**config.mk**
```make
export PLATFORM = ihp-sg13g2
export DESIGN_NAME = imem_port_arbiter_flat
export DESIGN_NICKNAME = d
export VERILOG_FILES = /design/src/rtl/imem_port_arbiter_if.sv /design/src/rtl/imem_port_arbiter.sv /design/src/flat_wrapper.sv
export SDC_FILE = /design/constraint.sdc
export NUM_CORES = 1
export LEC_CHECK = 0
export BUFFER_PORTS_ARGS = -buffer_cell sg13g2_buf_2
export CAP_MARGIN = 20
export CORE_MARGIN = 20
export CORE_UTILIZATION = 34
export DETAILED_ROUTE_END_ITERATION = 8
export PLACE_DENSITY = 0.9
export SLEW_MARGIN = 0
export SYNTH_ARGS = -nofsm -noshare
export SYNTH_HDL_FRONTEND = slang
export SYNTH_SLANG_ARGS = --single-unit
export TNS_END_PERCENT = 30
```
**constraint.sdc**
```tcl
create_clock -name clk -period 2.2 [get_ports clk]
set_input_delay 0.11 -clock clk [delete_from_list [all_inputs] [get_ports clk]]
set_output_delay 0.11 -clock clk [all_outputs]
set_load 0.1 [all_outputs]
```
**src/rtl/imem_port_arbiter_if.sv**
```systemverilog
// imem_port_arbiter_if
// Bundles every handshake and memory-bus signal of the instruction memory
// arbiter. Only the clock and reset stay outside as plain ports.
//   fetch port : f_req_valid/ready/addr, f_flush, f_rsp_valid/rdata/err
//   debug port : d_req_valid/ready/we/addr/wdata, d_rsp_valid/rdata/err
//   memory port: mem_en/we/addr/wdata driven out, mem_rdata returned
// The slave modport is the arbiter's view. The master modport is the view of
// the surrounding requesters and memory.
interface imem_port_arbiter_if #(
    parameter int DEPTH = 256,
    parameter int AW    = $clog2(DEPTH)
);
    logic          f_req_valid;
    logic          f_req_ready;
    logic [31:0]   f_req_addr;
    logic          f_flush;
    logic          f_rsp_valid;
    logic [31:0]   f_rsp_rdata;
    logic          f_rsp_err;

    logic          d_req_valid;
    logic          d_req_ready;
    logic          d_req_we;
    logic [31:0]   d_req_addr;
    logic [31:0]   d_req_wdata;
    logic          d_rsp_valid;
    logic [31:0]   d_rsp_rdata;
    logic          d_rsp_err;

    logic          mem_en;
    logic          mem_we;
    logic [AW-1:0] mem_addr;
    logic [31:0]   mem_wdata;
    logic [31:0]   mem_rdata;

    modport slave (
        input  f_req_valid, f_req_addr, f_flush,
        input  d_req_valid, d_req_we, d_req_addr, d_req_wdata,
        input  mem_rdata,
        output f_req_ready, f_rsp_valid, f_rsp_rdata, f_rsp_err,
        output d_req_ready, d_rsp_valid, d_rsp_rdata, d_rsp_err,
        output mem_en, mem_we, mem_addr, mem_wdata
    );

    modport master (
        output f_req_valid, f_req_addr, f_flush,
        output d_req_valid, d_req_we, d_req_addr, d_req_wdata,
        output mem_rdata,
        input  f_req_ready, f_rsp_valid, f_rsp_rdata, f_rsp_err,
        input  d_req_ready, d_rsp_valid, d_rsp_rdata, d_rsp_err,
        input  mem_en, mem_we, mem_addr, mem_wdata
    );
endinterface

```
**src/rtl/imem_port_arbiter.sv**
```systemverilog
// imem_port_arbiter
// Shares one single-port, synchronous-read instruction memory between the
// fetch port (read-only) and the debug/loader port (read/write). Arbitration
// is round-robin with at most one grant per cycle. Every response appears
// exactly one cycle after its grant. Misaligned or out-of-range accesses
// complete the handshake without touching memory and return err=1, rdata=0.
// Ports:
//   clk  - rising-edge clock
//   rst  - synchronous active-high reset
//   bus  - imem_port_arbiter_if.slave. This carries the fetch and debug
//          request/response channels, f_flush and the memory strobe/address/
//          data signals.
module imem_port_arbiter #(
    parameter int DEPTH = 256,
    parameter int AW    = $clog2(DEPTH)
) (
    input  logic                  clk,
    input  logic                  rst,
    imem_port_arbiter_if.slave    bus
);

    // Owner encoding shared by the round-robin pointer and the pending response
    localparam logic OWN_FETCH = 1'b0;
    localparam logic OWN_DEBUG = 1'b1;

    logic        last_q;
    logic        pend_valid_q;
    logic        pend_owner_q;
    logic        pend_err_q;
    logic        pend_write_q;

    logic        f_elig;
    logic        d_elig;
    logic        grant_f;
    logic        grant_d;
    logic        grant_any;
    logic [31:0] gnt_addr;
    logic        gnt_err;
    logic        gnt_write;

    logic        rsp_live;
    logic        f_live;
    logic        d_live;
    logic [31:0] rsp_data;

    // For a power-of-two depth, "word index >= DEPTH" reduces to any set bit
    // above the index field.
    function automatic logic addr_err(input logic [31:0] a);
        return (a[1:0] != 2'b00) | (a[31:AW+2] != '0);
    endfunction

    // Eligibility and grant. Reset blocks both grants, so both readies are low.
    // On a tie, the requester that did not win last time is granted.
    always_comb begin
        f_elig    = bus.f_req_valid & ~bus.f_flush & ~rst;
        d_elig    = bus.d_req_valid & ~rst;
        grant_f   = f_elig & (~d_elig | (last_q == OWN_DEBUG));
        grant_d   = d_elig & ~grant_f;
        grant_any = grant_f | grant_d;
        gnt_addr  = grant_d ? bus.d_req_addr : bus.f_req_addr;
        gnt_err   = grant_any & addr_err(gnt_addr);
        gnt_write = grant_d & bus.d_req_we;

        bus.f_req_ready = grant_f;
        bus.d_req_ready = grant_d;
    end

    // The memory is driven straight from the granted request. Error grants
    // still complete the handshake but leave the memory untouched.
    always_comb begin
        bus.mem_en    = 1'b0;
        bus.mem_we    = 1'b0;
        bus.mem_addr  = '0;
        bus.mem_wdata = '0;
        if (grant_any && !gnt_err) begin
            bus.mem_en    = 1'b1;
            bus.mem_we    = gnt_write;
            bus.mem_addr  = gnt_addr[AW+1:2];
            bus.mem_wdata = grant_d ? bus.d_req_wdata : 32'h0;
        end
    end

    // The round-robin pointer and pend_q record who owns next cycle's response.
    // The pointer resets to debug so that fetch wins the first tie.
    always_ff @(posedge clk) begin
        if (rst) begin
            last_q       <= OWN_DEBUG;
            pend_valid_q <= 1'b0;
            pend_owner_q <= OWN_FETCH;
            pend_err_q   <= 1'b0;
            pend_write_q <= 1'b0;
        end else begin
            if (grant_any) begin
                last_q <= grant_d ? OWN_DEBUG : OWN_FETCH;
            end
            pend_valid_q <= grant_any;
            pend_owner_q <= grant_d ? OWN_DEBUG : OWN_FETCH;
            pend_err_q   <= gnt_err;
            pend_write_q <= gnt_write;
        end
    end

    // Response routing. A response that falls due during reset is dropped.
    // A fetch response is also dropped while f_flush is high. Data is zero
    // unless a legal read produced it. An idle port shows all zeros.
    always_comb begin
        rsp_live = pend_valid_q & ~rst;
        f_live   = rsp_live & (pend_owner_q == OWN_FETCH) & ~bus.f_flush;
        d_live   = rsp_live & (pend_owner_q == OWN_DEBUG);
        rsp_data = (pend_err_q | pend_write_q) ? 32'h0 : bus.mem_rdata;

        bus.f_rsp_valid = f_live;
        bus.f_rsp_rdata = f_live ? rsp_data : 32'h0;
        bus.f_rsp_err   = f_live & pend_err_q;

        bus.d_rsp_valid = d_live;
        bus.d_rsp_rdata = d_live ? rsp_data : 32'h0;
        bus.d_rsp_err   = d_live & pend_err_q;
    end

endmodule

```
**src/flat_wrapper.sv**
```systemverilog
// flat-port wrapper written by rule: the top's interface ports become plain ports
module imem_port_arbiter_flat 
#(
    parameter int DEPTH = 256,
    parameter int AW    = $clog2(DEPTH)
)
  (clk, rst, bus_f_req_valid, bus_f_req_addr, bus_f_flush, bus_d_req_valid, bus_d_req_we, bus_d_req_addr, bus_d_req_wdata, bus_mem_rdata, bus_f_req_ready, bus_f_rsp_valid, bus_f_rsp_rdata, bus_f_rsp_err, bus_d_req_ready, bus_d_rsp_valid, bus_d_rsp_rdata, bus_d_rsp_err, bus_mem_en, bus_mem_we, bus_mem_addr, bus_mem_wdata);
  imem_port_arbiter_if #(.DEPTH(DEPTH), .AW(AW)) bus_i ();
  input  logic clk;
  input  logic rst;
  input wire logic [$bits(bus_i.f_req_valid)-1:0] bus_f_req_valid;
  input wire logic [$bits(bus_i.f_req_addr)-1:0] bus_f_req_addr;
  input wire logic [$bits(bus_i.f_flush)-1:0] bus_f_flush;
  input wire logic [$bits(bus_i.d_req_valid)-1:0] bus_d_req_valid;
  input wire logic [$bits(bus_i.d_req_we)-1:0] bus_d_req_we;
  input wire logic [$bits(bus_i.d_req_addr)-1:0] bus_d_req_addr;
  input wire logic [$bits(bus_i.d_req_wdata)-1:0] bus_d_req_wdata;
  input wire logic [$bits(bus_i.mem_rdata)-1:0] bus_mem_rdata;
  output wire logic [$bits(bus_i.f_req_ready)-1:0] bus_f_req_ready;
  output wire logic [$bits(bus_i.f_rsp_valid)-1:0] bus_f_rsp_valid;
  output wire logic [$bits(bus_i.f_rsp_rdata)-1:0] bus_f_rsp_rdata;
  output wire logic [$bits(bus_i.f_rsp_err)-1:0] bus_f_rsp_err;
  output wire logic [$bits(bus_i.d_req_ready)-1:0] bus_d_req_ready;
  output wire logic [$bits(bus_i.d_rsp_valid)-1:0] bus_d_rsp_valid;
  output wire logic [$bits(bus_i.d_rsp_rdata)-1:0] bus_d_rsp_rdata;
  output wire logic [$bits(bus_i.d_rsp_err)-1:0] bus_d_rsp_err;
  output wire logic [$bits(bus_i.mem_en)-1:0] bus_mem_en;
  output wire logic [$bits(bus_i.mem_we)-1:0] bus_mem_we;
  output wire logic [$bits(bus_i.mem_addr)-1:0] bus_mem_addr;
  output wire logic [$bits(bus_i.mem_wdata)-1:0] bus_mem_wdata;
  assign bus_i.f_req_valid = bus_f_req_valid;
  assign bus_i.f_req_addr = bus_f_req_addr;
  assign bus_i.f_flush = bus_f_flush;
  assign bus_i.d_req_valid = bus_d_req_valid;
  assign bus_i.d_req_we = bus_d_req_we;
  assign bus_i.d_req_addr = bus_d_req_addr;
  assign bus_i.d_req_wdata = bus_d_req_wdata;
  assign bus_i.mem_rdata = bus_mem_rdata;
  assign bus_f_req_ready = bus_i.f_req_ready;
  assign bus_f_rsp_valid = bus_i.f_rsp_valid;
  assign bus_f_rsp_rdata = bus_i.f_rsp_rdata;
  assign bus_f_rsp_err = bus_i.f_rsp_err;
  assign bus_d_req_ready = bus_i.d_req_ready;
  assign bus_d_rsp_valid = bus_i.d_rsp_valid;
  assign bus_d_rsp_rdata = bus_i.d_rsp_rdata;
  assign bus_d_rsp_err = bus_i.d_rsp_err;
  assign bus_mem_en = bus_i.mem_en;
  assign bus_mem_we = bus_i.mem_we;
  assign bus_mem_addr = bus_i.mem_addr;
  assign bus_mem_wdata = bus_i.mem_wdata;
  imem_port_arbiter #(.DEPTH(DEPTH), .AW(AW)) u_core (.clk(clk), .rst(rst), .bus(bus_i));
endmodule
```
==> results of run 1 <==
[layer usage]
| metal | track usage (%) | part of all wire, % | wire (µm) |
|---|---|---|---|
| Metal2 | 23.63 | 45 | 5802 |
| Metal3 | 20.37 | 54 | 6903 |
| Metal4 | 0.09737 | 1.3 | 164 |
| Metal5 | 0 | 0 | 0 |
[cells by family after synthesis]
| kind of cell | after synthesis | synth area share, % |
|---|---|---|
| AND/OR/NAND/NOR | 180 | 66.43 |
| buffers and inverters | 27 | 14.78 |
| AO/OA/AOI/OAI | 14 | 7.862 |
| flip-flops | 5 | 10.61 |
| other | 1 | 0.3145 |
[critical path: cells and delay by family, from the launching register on]
kind                   cells  cell delay [ps]
AO/OA/AOI/OAI              1              170
AND/OR/NAND/NOR            3              360
buffers and inverters      4              610
flip-flops                 1              190
[cells in the final DEF, fill, tap and decap left out, types with 3 or more instances in the layout]
master,Yosys,layout
buf_2,2,246
nor2_1,68,68
nand2_1,43,43
and2_1,37,37
buf_1,14,27
nand4_1,9,9
a221oi_1,9,9
nor4_1,8,8
inv_1,5,6
dfrbpq_1,5,5
tiehi,1,5
nor4_2,4,4
nand2b_1,3,3
o21ai_1,3,3
buf_4,0,3
[sequential cells by signal, summed over array words and instances (netlist names)]
| signal | count |
|---|---|
| u_core.pend_owner_q | 1 |
| u_core.pend_err_q | 1 |
| u_core.pend_write_q | 1 |
| u_core.pend_valid_q | 1 |
| u_core.last_q | 1 |
[report_power, final]
| part | internal [mW] | total, mW | switching (mW) |
|---|---|---|---|
| clock | 0.0510 | 0.0755 | 0.0245 |
| combinational | 0.0924 | 0.243 | 0.150 |
| sequential | 0.127 | 0.128 | 0.00171 |
| total | 0.270 | 0.447 | 0.177 |
[how the worst max path moves through the flow]
stage,cells past startpoint,slack (ps),end,start
global route,8,490,bus_mem_addr[4],u_core.last_q
CTS,8,640,bus_mem_addr[4],u_core.last_q
detailed placement,8,710,bus_mem_wdata[21],bus_d_req_addr[21]
global placement,8,720,bus_mem_wdata[0],bus_d_req_addr[20]
finish,8,600,bus_mem_addr[4],u_core.last_q
floorplan,6,320,bus_mem_addr[0],u_core.last_q
[cell usage after synthesis]
library cell / n / area, µm²
nand2b_1: 3 / 27.22
and3_1: 1 / 12.70
a221oi_1: 9 / 130.6
nand2_1: 43 / 312.1
and2_1: 37 / 335.7
o21ai_1: 3 / 27.22
buf_1: 14 / 101.6
nor2b_1: 2 / 18.14
buf_8: 2 / 47.17
or3_1: 1 / 12.70
dfrbpq_1: 5 / 244.9
nor3_1: 1 / 9.072
buf_2: 2 / 18.14
a21oi_1: 1 / 9.072
nand4_1: 9 / 97.98
inv_1: 5 / 27.22
a21oi_2: 1 / 14.52
nor4_2: 4 / 87.09
inv_4: 1 / 10.89
nor2_1: 68 / 493.5
tiehi: 1 / 7.258
and4_1: 1 / 14.52
buf_16: 3 / 136.1
nor4_1: 8 / 87.09
nand3b_1: 2 / 25.40
[metrics by stage]
stage                     cells  hold slack [ps]  total power, mW  util (%)  setup slack [ps]
after CTS                   487            117.1           0.4456     69.23             635.7
after floorplan             231            162.7           0.2576         -             322.0
after detailed placement    483            285.1           0.3700     68.48             707.7
final                       487            119.6           0.4469     69.23             598.1
after global routing        487            127.2           0.4695     69.23             493.0
after global placement      483            263.6           0.3649     68.48             721.7
[cell type report]
| type | instances | area (µm²) | share of cell area (%) |
|---|---|---|---|
| Clock inverter | 1 | 5.443 | 0.1207 |
| Inverter | 6 | 38.10 | 0.8447 |
| Sequential cell | 5 | 244.9 | 5.430 |
| Tie cell | 5 | 36.29 | 0.8045 |
| Timing Repair Buffer | 273 | 2428 | 53.82 |
| Multi-Input combinational cell | 194 | 1715 | 38.01 |
| Clock buffer | 3 | 43.55 | 0.9654 |
==> results.md, run 1 <==
* Max Transition Viols Final at 0
* Die Y-Extent at 122.4 µm
* Initial standard-cell utilization of the core at 35.42%
* Pins over their fanout limit at 0
* Register area share after synthesis at 10.61%
* Drt via density at 4.881
* Total vias in the final route at 2377
* Crit path required time at 2090 ps
* Register bit total from synthesis at 5
* Flop2flop setup slack at 1310 ps
* Worst setup path category: reg -> out
* Post-route setup TNS at 0 ps
* Transition at the pin with the smallest max-transition slack at 400.9 ps
* Highest Clock Rate at 624.3 MHz
* Die width at 122.4 µm
* Pin count of the biggest net entering global routing at 9
* Die ar. at 0.01498 mm²
* Tap cell instance count at 0
* Gate Count Post-Synth at 227
* N_diodes at 0
* Min-Delay Endpoint: u_core.pend_valid_q
* Pre-antenna DRT Iters at 4
* Worst min-delay path startpoint: rst
* Number of inserted filler cells in the final layout at 344
* Final routed wire length divided by cell count at 26.43 µm
* Clock edge transition at the registers on the reported setup and hold paths at 30 ps
* DRC violation count after routing at 0
* CTS max path bufs at 2
* Min cycle time layout at 1602 ps
* Global-route wire length before repair at 17500 µm
* Worst reg2reg startpoint: u_core.last_q
* Max Clock Skew at 5.476 ps
* Standard-cell row count at 21
* Placed cell area at 0.004462 mm²
* RSZ-0062 raised after global routing: no
* Endpoint of the most critical register-to-register path: u_core.pend_write_q
* DRT antenna net count at 0
* Area of the mapped netlist at 0.002308 mm²
* Number of cells traversed by the worst hold path at 2
* Most repeated library cell on the critical path: buf_1
* Maximum fanout count along the critical path at 8
* Dpl hpwl at 11850 µm
* TritonCTS sink count at 5
* Max transition margin at 84.01%
* Fraction of layout cells with a size suffix above 1 at 52.36%
* Final routed wirelength across all metal layers at 12870 µm
* Number of instances resized during post-cts repair at 0
* Post-route cell area at 0.004511 mm²
* Outcome: complete, no violations
* Cells on worst reg2reg path at 5
* Critical-path cell list: nand3b_1 -> nand2_1 -> inv_4 -> buf_1 -> buf_1 -> nand4_1 -> a221oi_1 -> buf_2
* Longest individual stage delay on the worst path at 260 ps
* Routability cong. at 0.6754
* CTS tree: done
* Worst setup SP type: flip-flop
* Drt initial violations at 131
* Max-cap check violation count at 0
* CTS Buf Count at 3
* Crit share post-route at 72.81%
* Final hold viol count at 0
* Number of antenna violations at the first check in global routing at 0
* Crit. End Element: primary output
* Number of warnings issued by yosys at 1
* Kind of path behind the tightest hold check: in -> reg
* Final net count at 622
* Mapped Avg Cell Area at 10.17 µm²
* Number of buffers added on ports at 245
* Ports at 246
* Number of unique standard cell types used by synthesis at 25
* Data arrival time at the worst-slack endpoint at 1490 ps
* GRT Total Usage at 10.95%
* Core area at 0.006516 mm²
* Leak Pwr at 161.7 nW
* Clock Tree Root: buf_4
* Power density cells at 99.07 mW/mm²
* Clock latency of the later-clocked register in the worst-skew pair at 160 ps
* Via count of the first global-routing pass at 2381
* Number of failing setup endpoints in the final timing report at 0
* Critical path's slowest cell: buf_2
* Buffers inserted during post-CTS setup optimization at 0
* Number of H-tree levels at 1
* Sum of overflow across all layers after global routing at 0
* Area Overhead vs Synth at 95.44%
* Worst IR drop on VDD at 3800 µV
* Count of hold-fix buffers inserted at cts at 0
No activity file was read; power rests on OpenSTA's default activity.
==> run 2: changes to the inputs <==
--- a/config.mk
+++ b/config.mk
@@ -5,12 +5,13 @@
 export SDC_FILE = /design/constraint.sdc
 export NUM_CORES = 1
 export LEC_CHECK = 0
+export ABC_AREA = 1
 export BUFFER_PORTS_ARGS = -buffer_cell sg13g2_buf_2
 export CAP_MARGIN = 20
 export CORE_MARGIN = 20
-export CORE_UTILIZATION = 34
+export CORE_UTILIZATION = 31
 export DETAILED_ROUTE_END_ITERATION = 8
-export PLACE_DENSITY = 0.9
+export PLACE_DENSITY = 0.79
 export SLEW_MARGIN = 0
 export SYNTH_ARGS = -nofsm -noshare
 export SYNTH_HDL_FRONTEND = slang
==> constraint.sdc (replaced) <==
create_clock -name clk -period 1.3 [get_ports clk]
set_input_delay 0.065 -clock clk [delete_from_list [all_inputs] [get_ports clk]]
set_output_delay 0.065 -clock clk [all_outputs]
set_load 0.1 [all_outputs]
==> results.md, run 2 <==
* Outcome: did not finish
* Stage where the run ended: clock tree synthesis
* First error: [ERROR DPL-0038] Utilization greater than 100%, impossible to legalize
* Number of instances resized during post-cts repair at 73 (+73)
* Count of hold-fix buffers inserted at cts at 0 (unchanged)
* Most frequent cells after synthesis: 64 x nor3_1, 45 x inv_1, 40 x nor2b_2
* Clock Tree Root: buf_4
* Gate Count Post-Synth at 292 (+29%)
* Most used flip-flop cell after synthesis: dfrbpq_1
* Register area share after synthesis at 8.824% (-1.8 points)
* CTS Buf Count at 3 (unchanged)
* Die width at 134.6 µm (+10%)
* Synth top area share at 20.92% (-0.47 points)
* Mapped Avg Cell Area at 9.507 µm² (-6.5%)
* Synth area leader: nor3_1
* Routability cong. at 0.6346 (-6.0%)
* Most frequent cell after synthesis: nor3_1
* Initial standard-cell utilization of the core at 32.53% (-2.9 points)
* Main area contributors after synthesis: nor3_1 21%, nor2b_2 18%, nor2b_1 11%
* CTS max path bufs at 2 (unchanged)
* Number of buffers added on ports at 245 (unchanged)
* Standard-cell row count at 24 (+14%)
* Register bit total from synthesis at 5 (unchanged)
* Number of unique standard cell types used by synthesis at 21 (-16%)
* Buffers inserted during post-CTS setup optimization at 8 (+8)
* Dpl hpwl at 17330 µm (+46%)
* Number of H-tree levels at 1 (unchanged)
* Ports at 246 (unchanged)
* Area of the mapped netlist at 0.002776 mm² (+20%)
* Die Y-Extent at 134.6 µm (+10%)
* Number of warnings issued by yosys at 1 (unchanged)
* TritonCTS sink count at 5 (unchanged)
## run 2: cells by family after synthesis
group                  synth area share [%]
buffers and inverters                 18.56
AOI/OAI and AO/OA                     2.614
other                                0.2614
and+or+nand+nor                       69.74
DFF                                   8.824
## run 2: through the flow
step | cell area, µm² | hold slack (ps) | instances | setup WS (ps)
detailed placement | 8083 | 235.1 | 559 | -31.81
global placement | 8083 | 231.3 | 559 | 109.1
floorplan | 3075 | 162.5 | 296 | -601.2
==> run 3: changes to the inputs <==
--- a/config.mk
+++ b/config.mk
@@ -9,9 +9,9 @@
 export BUFFER_PORTS_ARGS = -buffer_cell sg13g2_buf_2
 export CAP_MARGIN = 20
 export CORE_MARGIN = 20
-export CORE_UTILIZATION = 31
+export CORE_UTILIZATION = 34
 export DETAILED_ROUTE_END_ITERATION = 8
-export PLACE_DENSITY = 0.79
+export PLACE_DENSITY_LB_ADDON = 0.15
 export SLEW_MARGIN = 0
 export SYNTH_ARGS = -nofsm -noshare
 export SYNTH_HDL_FRONTEND = slang
==> constraint.sdc (replaced) <==
create_clock -name clk -period 1.7 [get_ports clk]
set_input_delay 0.085 -clock clk [delete_from_list [all_inputs] [get_ports clk]]
set_output_delay 0.085 -clock clk [all_outputs]
set_load 0.1 [all_outputs]
==> results.md, run 3 <==
* Outcome: complete, no violations
* Pre-antenna DRT Iters at 4
* Mapped Avg Cell Area at 9.507 µm² (unchanged)
* Most repeated library cell on the critical path: buf_1
* Final net count at 696
* Power density cells at 140.2 mW/mm²
* Crit path required time at 1620 ps
* Final hold viol count at 0
* Die Y-Extent at 130.4 µm (-3.2%)
* Register area share after synthesis at 8.824% (unchanged)
* Clock Tree Root: buf_4
* GRT Total Usage at 10.13%
* Total vias in the final route at 2538
* Routability cong. at 0.6409 (+0.99%)
* Most used flip-flop cell after synthesis: dfrbpq_1
* Worst IR drop on VDD at 1166 µV
* Synth top area share at 20.92% (unchanged)
* Buffers inserted during post-CTS setup optimization at 0 (-8)
* Cells on worst reg2reg path at 5
* Via count of the first global-routing pass at 2539
* Number of buffers added on ports at 245 (unchanged)
* Data arrival time at the worst-slack endpoint at 1480 ps
* Most common library cell in the layout ignoring fill and taps: buf_2
* Sum of overflow across all layers after global routing at 0
* Critical path's slowest cell: buf_2
* Min cycle time layout at 1565 ps
* Transition at the pin with the smallest max-transition slack at 304.3 ps
* DRC violation count after routing at 0
* Number of failing setup endpoints in the final timing report at 0
* Maximum fanout count along the critical path at 8
* CTS Buf Count at 3 (unchanged)
* Kind of path behind the tightest hold check: in -> reg
* Crit. End Element: primary output
* Final routed wirelength across all metal layers at 13170 µm
* Fraction of layout cells with a size suffix above 1 at 59.36%
* Number of antenna violations at the first check in global routing at 0
* Number of H-tree levels at 1 (unchanged)
* Core area at 0.007804 mm²
* Number of instances resized during post-cts repair at 0 (-100%)
* Placed cell area at 0.005607 mm² (-31%)
* Global-route wire length before repair at 18890 µm
* Standard-cell row count at 23 (-4.2%)
* Crit. path cell count at 9
* Register bit total from synthesis at 5 (unchanged)
* Max transition margin at 87.86%
* Number of unique standard cell types used by synthesis at 21 (unchanged)
* Crit share post-route at 92.04%
* Leak Pwr at 179.9 nW
* N_diodes at 0
* Drt via density at 4.524
* Area of the mapped netlist at 0.002776 mm² (unchanged)
* Most frequent cells in the layout: 243 x buf_2, 45 x inv_1, 40 x nor2b_2
* Ports at 246 (unchanged)
* Critical-path cell list: nand2b_1 -> nor2b_2 -> nor2_2 -> buf_1 -> buf_1 -> nand2_1 -> o21ai_1 -> nor2b_1 -> buf_2
* Clock latency of the later-clocked register in the worst-skew pair at 150 ps
* Synth area leader: nor3_1
* Highest Clock Rate at 639.1 MHz
* Final routed wire length divided by cell count at 23.47 µm
* Gate Count Post-Synth at 292 (unchanged)
* Pins over their fanout limit at 0
* Max Transition Viols Final at 0
* Drt initial violations at 107
* Buffering stage count on the worst path with inverters included at 3
* Die ar. at 0.01699 mm²
* Worst setup SP type: flip-flop
* Main area contributors after synthesis: nor3_1 21%, nor2b_2 18%, nor2b_1 11%
* Longest individual stage delay on the worst path at 230 ps
* RSZ-0062 raised after global routing: no
* CTS tree: done
* Worst setup path category: reg -> out
* Count of hold-fix buffers inserted at cts at 0 (unchanged)
* Core utilization of the finished layout at 72.49%
* Tap cell instance count at 0
* Area Overhead vs Synth at 103.8%
* Max Clock Skew at 0.08150 ps
* Sum of internal, switching and leakage power at 0.7929 mW
* Clock edge transition at the registers on the reported setup and hold paths at 30 ps
* Most frequent cells after synthesis: 64 x nor3_1, 45 x inv_1, 40 x nor2b_2
* Category of cells accounting for the largest share of critical-path delay: buffers and inverters
* Number of cells traversed by the worst hold path at 2
* Max-cap check violation count at 0
* Number of warnings issued by yosys at 1 (unchanged)
* Die width at 130.4 µm (-3.2%)
* CTS max path bufs at 2 (unchanged)
* DRT antenna net count at 0
* Final hold slack at 92.45 ps
* Flop2flop setup slack at 890 ps
* Dpl hpwl at 12220 µm (-29%)
* TritonCTS sink count at 5 (unchanged)
* Most frequent cell after synthesis: nor3_1
* Initial standard-cell utilization of the core at 35.57% (+3.0 points)
* Post-route setup TNS at 0 ps
* Pin count of the biggest net entering global routing at 9
* Post-route cell area at 0.005657 mm²
==> run 3: per-stage QoR <==
stage	setup WS, ps	instances
after global placement	307.3	557
after floorplan	-221.2	296
after global routing	7.220	561
after CTS	110.2	561
after detailed placement	226.1	557
final	135.3	561
==> run 3: logic make-up after synthesis <==
group	Yosys count	share of synthesized area, %
compound gates	8	2.614
buf+inv	70	18.56
flops	5	8.824
other cells	1	0.2614
simple gates	208	69.74
==> run 3: path summary, 6_finish.rpt <==
check / start / end
hold / removal: bus_d_req_we / u_core.pend_write_q
hold reg to reg: u_core.last_q / u_core.last_q
setup reg to reg: u_core.last_q / u_core.pend_write_q
setup / recovery: u_core.last_q / bus_mem_addr[7]
==> run 3: metal layers <==
metal | part of all wire [%] | vias up | global-route usage (%) | wire length, µm
Metal5 | 0 | - | 0 | 0
Metal4 | 0.55 | 0 | 0 | 72
Metal3 | 46 | 20 | 16.39 | 6014
Metal2 | 54 | 1080 | 25.27 | 7078
Metal1 | - | 1438 | - | -
==> run 3: power breakdown <==
part | internal [mW] | total (mW) | switching (mW)
Clock | 0.0659 | 0.0947 | 0.0288
Sequential | 0.164 | 0.166 | 0.00166
Combinational | 0.207 | 0.533 | 0.326
==> run 3: final cells by class <==
cell class | instances | area, µm²
repair buffers | 284 | 2807
flip-flops and latches | 5 | 244.9
tie cells | 5 | 36.29
fillers | 431 | 2146
clock inverters | 1 | 5.443
multi-input cells | 216 | 2255
inverters | 47 | 264.9
clock buffers | 3 | 43.55
==> run 3: worst reg2reg max path: cells and delay by family, from the launching register on <==
kind,cells,stage delay [ps]
AND/OR/NAND/NOR,4,400
flip-flops,1,170
buffers and inverters,1,100
==> run 4: changes to the inputs <==
--- a/config.mk
+++ b/config.mk
@@ -6,12 +6,14 @@
 export NUM_CORES = 1
 export LEC_CHECK = 0
 export ABC_AREA = 1
+export ABC_CLOCK_PERIOD_IN_PS = 1700
 export BUFFER_PORTS_ARGS = -buffer_cell sg13g2_buf_2
 export CAP_MARGIN = 20
 export CORE_MARGIN = 20
-export CORE_UTILIZATION = 34
+export CORE_UTILIZATION = 30
 export DETAILED_ROUTE_END_ITERATION = 8
 export PLACE_DENSITY_LB_ADDON = 0.15
+export REMOVE_ABC_BUFFERS = 1
 export SLEW_MARGIN = 0
 export SYNTH_ARGS = -nofsm -noshare
 export SYNTH_HDL_FRONTEND = slang
==> results.md, run 4 (same netlist as run 3, synthesis figures left out) <==
* Final setup slack of the worst path at 152.8 ps (+17.52 ps)
* CTS tree: done
* Area occupied by registers at 244.9 µm² (unchanged)
* Highest Clock Rate at 646.3 MHz (+1.1%)
* Maximum fanout count along the critical path at 8 (unchanged)
* Worst setup SP type: flip-flop
* Net Switching at 0.3590 mW (+0.77%)
* Worst setup timing slack at the placement stage at 199.2 ps (-26.89 ps)
* Clock edge transition at the registers on the reported setup and hold paths at 30 ps (about the same)
* Crit share post-route at 91.01% (-1.0 points)
* Drt via density at 4.696 (+3.8%)
* Combined area of the multi-input logic cells at 0.002009 mm² (-11%)
* DRT antenna net count at 0 (unchanged)
* Max-cap check violation count at 0 (unchanged)
* Final hold slack at 103.8 ps (+11.38 ps)
* Post-route setup TNS at 0 ps (unchanged)
* Final routed wirelength across all metal layers at 14290 µm (+8.5%)
* Switching Share at 42.24% (-2.7 points)
* Leak Pwr at 218.0 nW (+21%)
* Worst IR drop on VDD at 1714 µV (+47%)
* Data arrival time at the worst-slack endpoint at 1460 ps (-20 ps)
* Final hold viol count at 0 (unchanged)
* Ports at 246 (unchanged)
* Worst reg2reg startpoint: u_core.last_q
* Cell count after placement at 555 (-0.36%)
* Die ar. at 0.01855 mm² (+9.2%)
* Crit. End Element: primary output
* Final Non-Filler Cells at 562 (+0.18%)
* Global-route wire length before repair at 19660 µm (+4.1%)
* Final routed wire length divided by cell count at 25.43 µm (+8.3%)
* Share of power burned in combinational logic at 68.9% (+1.7 points)
* Worst min-delay path startpoint: bus_d_req_we
* Clock latency of the later-clocked register in the worst-skew pair at 160 ps (about the same)
* Standard-cell row count at 24 (+4.3%)
* Worst setup path category: reg -> out
* Pins over their fanout limit at 0 (unchanged)
* Via count of the first global-routing pass at 2670 (+5.2%)
* Dpl hpwl at 13110 µm (+7.3%)
* Number of failing setup endpoints in the final timing report at 0 (unchanged)
* Max transition margin at 86.14% (-1.7 points)
* Endpoint of the most critical register-to-register path: u_core.pend_write_q
* Die Y-Extent at 136.2 µm (+4.5%)
* Max Transition Viols Final at 0 (unchanged)
* TritonCTS sink count at 5 (unchanged)
* Wire length on Metal2 at 6729 µm (-4.9%)
* Tap cell instance count at 0 (unchanged)
* Count of hold-fix buffers inserted at cts at 0 (unchanged)
* Pre-antenna DRT Iters at 4 (unchanged)
* Sequential share of power at 19.5% (-1.4 points)
* Cells on worst reg2reg path at 5 (unchanged)
* RSZ-0062 raised after global routing: no
* Total vias in the final route at 2639 (+4.0%)
* Clk network pwr share at 11.5% (-0.4 points)
* Number of cells traversed by the worst hold path at 2 (unchanged)
* Number of buffers added on ports at 245 (unchanged)
* Sum of internal, switching and leakage power at 0.8499 mW (+7.2%)
* Crit path required time at 1620 ps (about the same)
* Core area at 0.008709 mm² (+12%)
* Metal3 WL post-DR at 7435 µm (+24%)
* Area Overhead vs Synth at 132.7%
* Flop2flop setup slack at 860 ps (-30 ps)
* Power density cells at 131.5 mW/mm² (-6.1%)
* Fraction of layout cells with a size suffix above 1 at 53.56% (-5.8 points)
* Sum of overflow across all layers after global routing at 0 (unchanged)
* Most common library cell in the layout ignoring fill and taps: buf_2
* Number of inserted filler cells in the final layout at 456 (+5.8%)
* Core utilization of the finished layout at 74.19% (+1.7 points)
* Transition at the pin with the smallest max-transition slack at 347.6 ps (+43.29 ps)
* Most frequent cells in the layout: 213 x buf_2, 64 x nor3_1, 46 x inv_1
* Number of antenna violations at the first check in global routing at 0 (unchanged)
* Drt initial violations at 153 (+43%)
* Initial standard-cell utilization of the core at 31.87% (-3.7 points)
* Post-route cell area at 0.006461 mm² (+14%)
* Number of H-tree levels at 1 (unchanged)
* Cell internal power dissipation at 0.4906 mW (+12%)
* Placed cell area at 0.006381 mm² (+14%)
* CTS Buf Count at 3 (unchanged)
* Max Clock Skew at 2.835 ps (+2.753 ps)
* Clock Tree Root: buf_4
* Die width at 136.2 µm (+4.5%)
* DRC violation count after routing at 0 (unchanged)
* Kind of path behind the tightest hold check: in -> reg
* GRT Total Usage at 9.836% (-0.30 points)
* Pin count of the biggest net entering global routing at 9 (unchanged)
* Outcome: complete, no violations
* Min-Delay Endpoint: u_core.pend_write_q
* Final net count at 697 (+0.14%)
* N_diodes at 0 (unchanged)
* Routability cong. at 0.6531 (+1.9%)
* Min cycle time layout at 1547 ps (-17.52 ps)
* CTS max path bufs at 2 (unchanged)
* Amount of wire on Metal4 after detailed routing at 123 µm (+71%)
-- run 4: cell type report --
class	instances	share of cell area, %
inverters	47	4.072
multi-input cells	216	31.09
clock inverters	1	0.08425
clock buffers	3	0.6740
repair buffers	285	59.73
tie cells	5	0.5616
flip-flops and latches	5	3.791
-- run 4: worst max path at each step --
stage,startpoint,end,depth (start not counted)
after floorplan,u_core.last_q,bus_mem_addr[7],6
after global placement,rst,bus_mem_addr[7],10
after detailed placement,rst,bus_mem_addr[7],10
after CTS,u_core.last_q,bus_mem_addr[7],8
after global routing,u_core.last_q,bus_mem_addr[7],9
final,u_core.last_q,bus_mem_addr[7],9
-- run 4: power by group through the flow --
stage                     clock network, mW  logic (mW)  registers [mW]
after floorplan                           0       0.312           0.166
after global placement                    0       0.570           0.167
after detailed placement                  0       0.580           0.167
after CTS                            0.0997       0.581           0.166
after global routing                  0.108       0.614           0.166
final                                0.0981       0.586           0.166
-- run 4: repair_timing --
item	4_1_cts	5_1_grt
setup buffers	0	3
setup endpoints to repair	0	5
gates resized for setup	0	1
-- run 4: worst max-delay path, stage by stage (launching register included) --
cell	delay [ps]
dfrbpq_1	180
nand2b_1	100
nor2b_2	110
nor2_2	110
buf_1	190
buf_2	160
nand2_1	60
o21ai_1	40
nor2b_1	200
buf_16	140
-- run 4: routing by layer --
layer,share of wire [%],up-vias,track usage (%)
Metal1,-,1431,-
Metal4,0.86,0,0
Metal5,0,-,0
Metal3,52,21,17.58
Metal2,47,1187,22.23
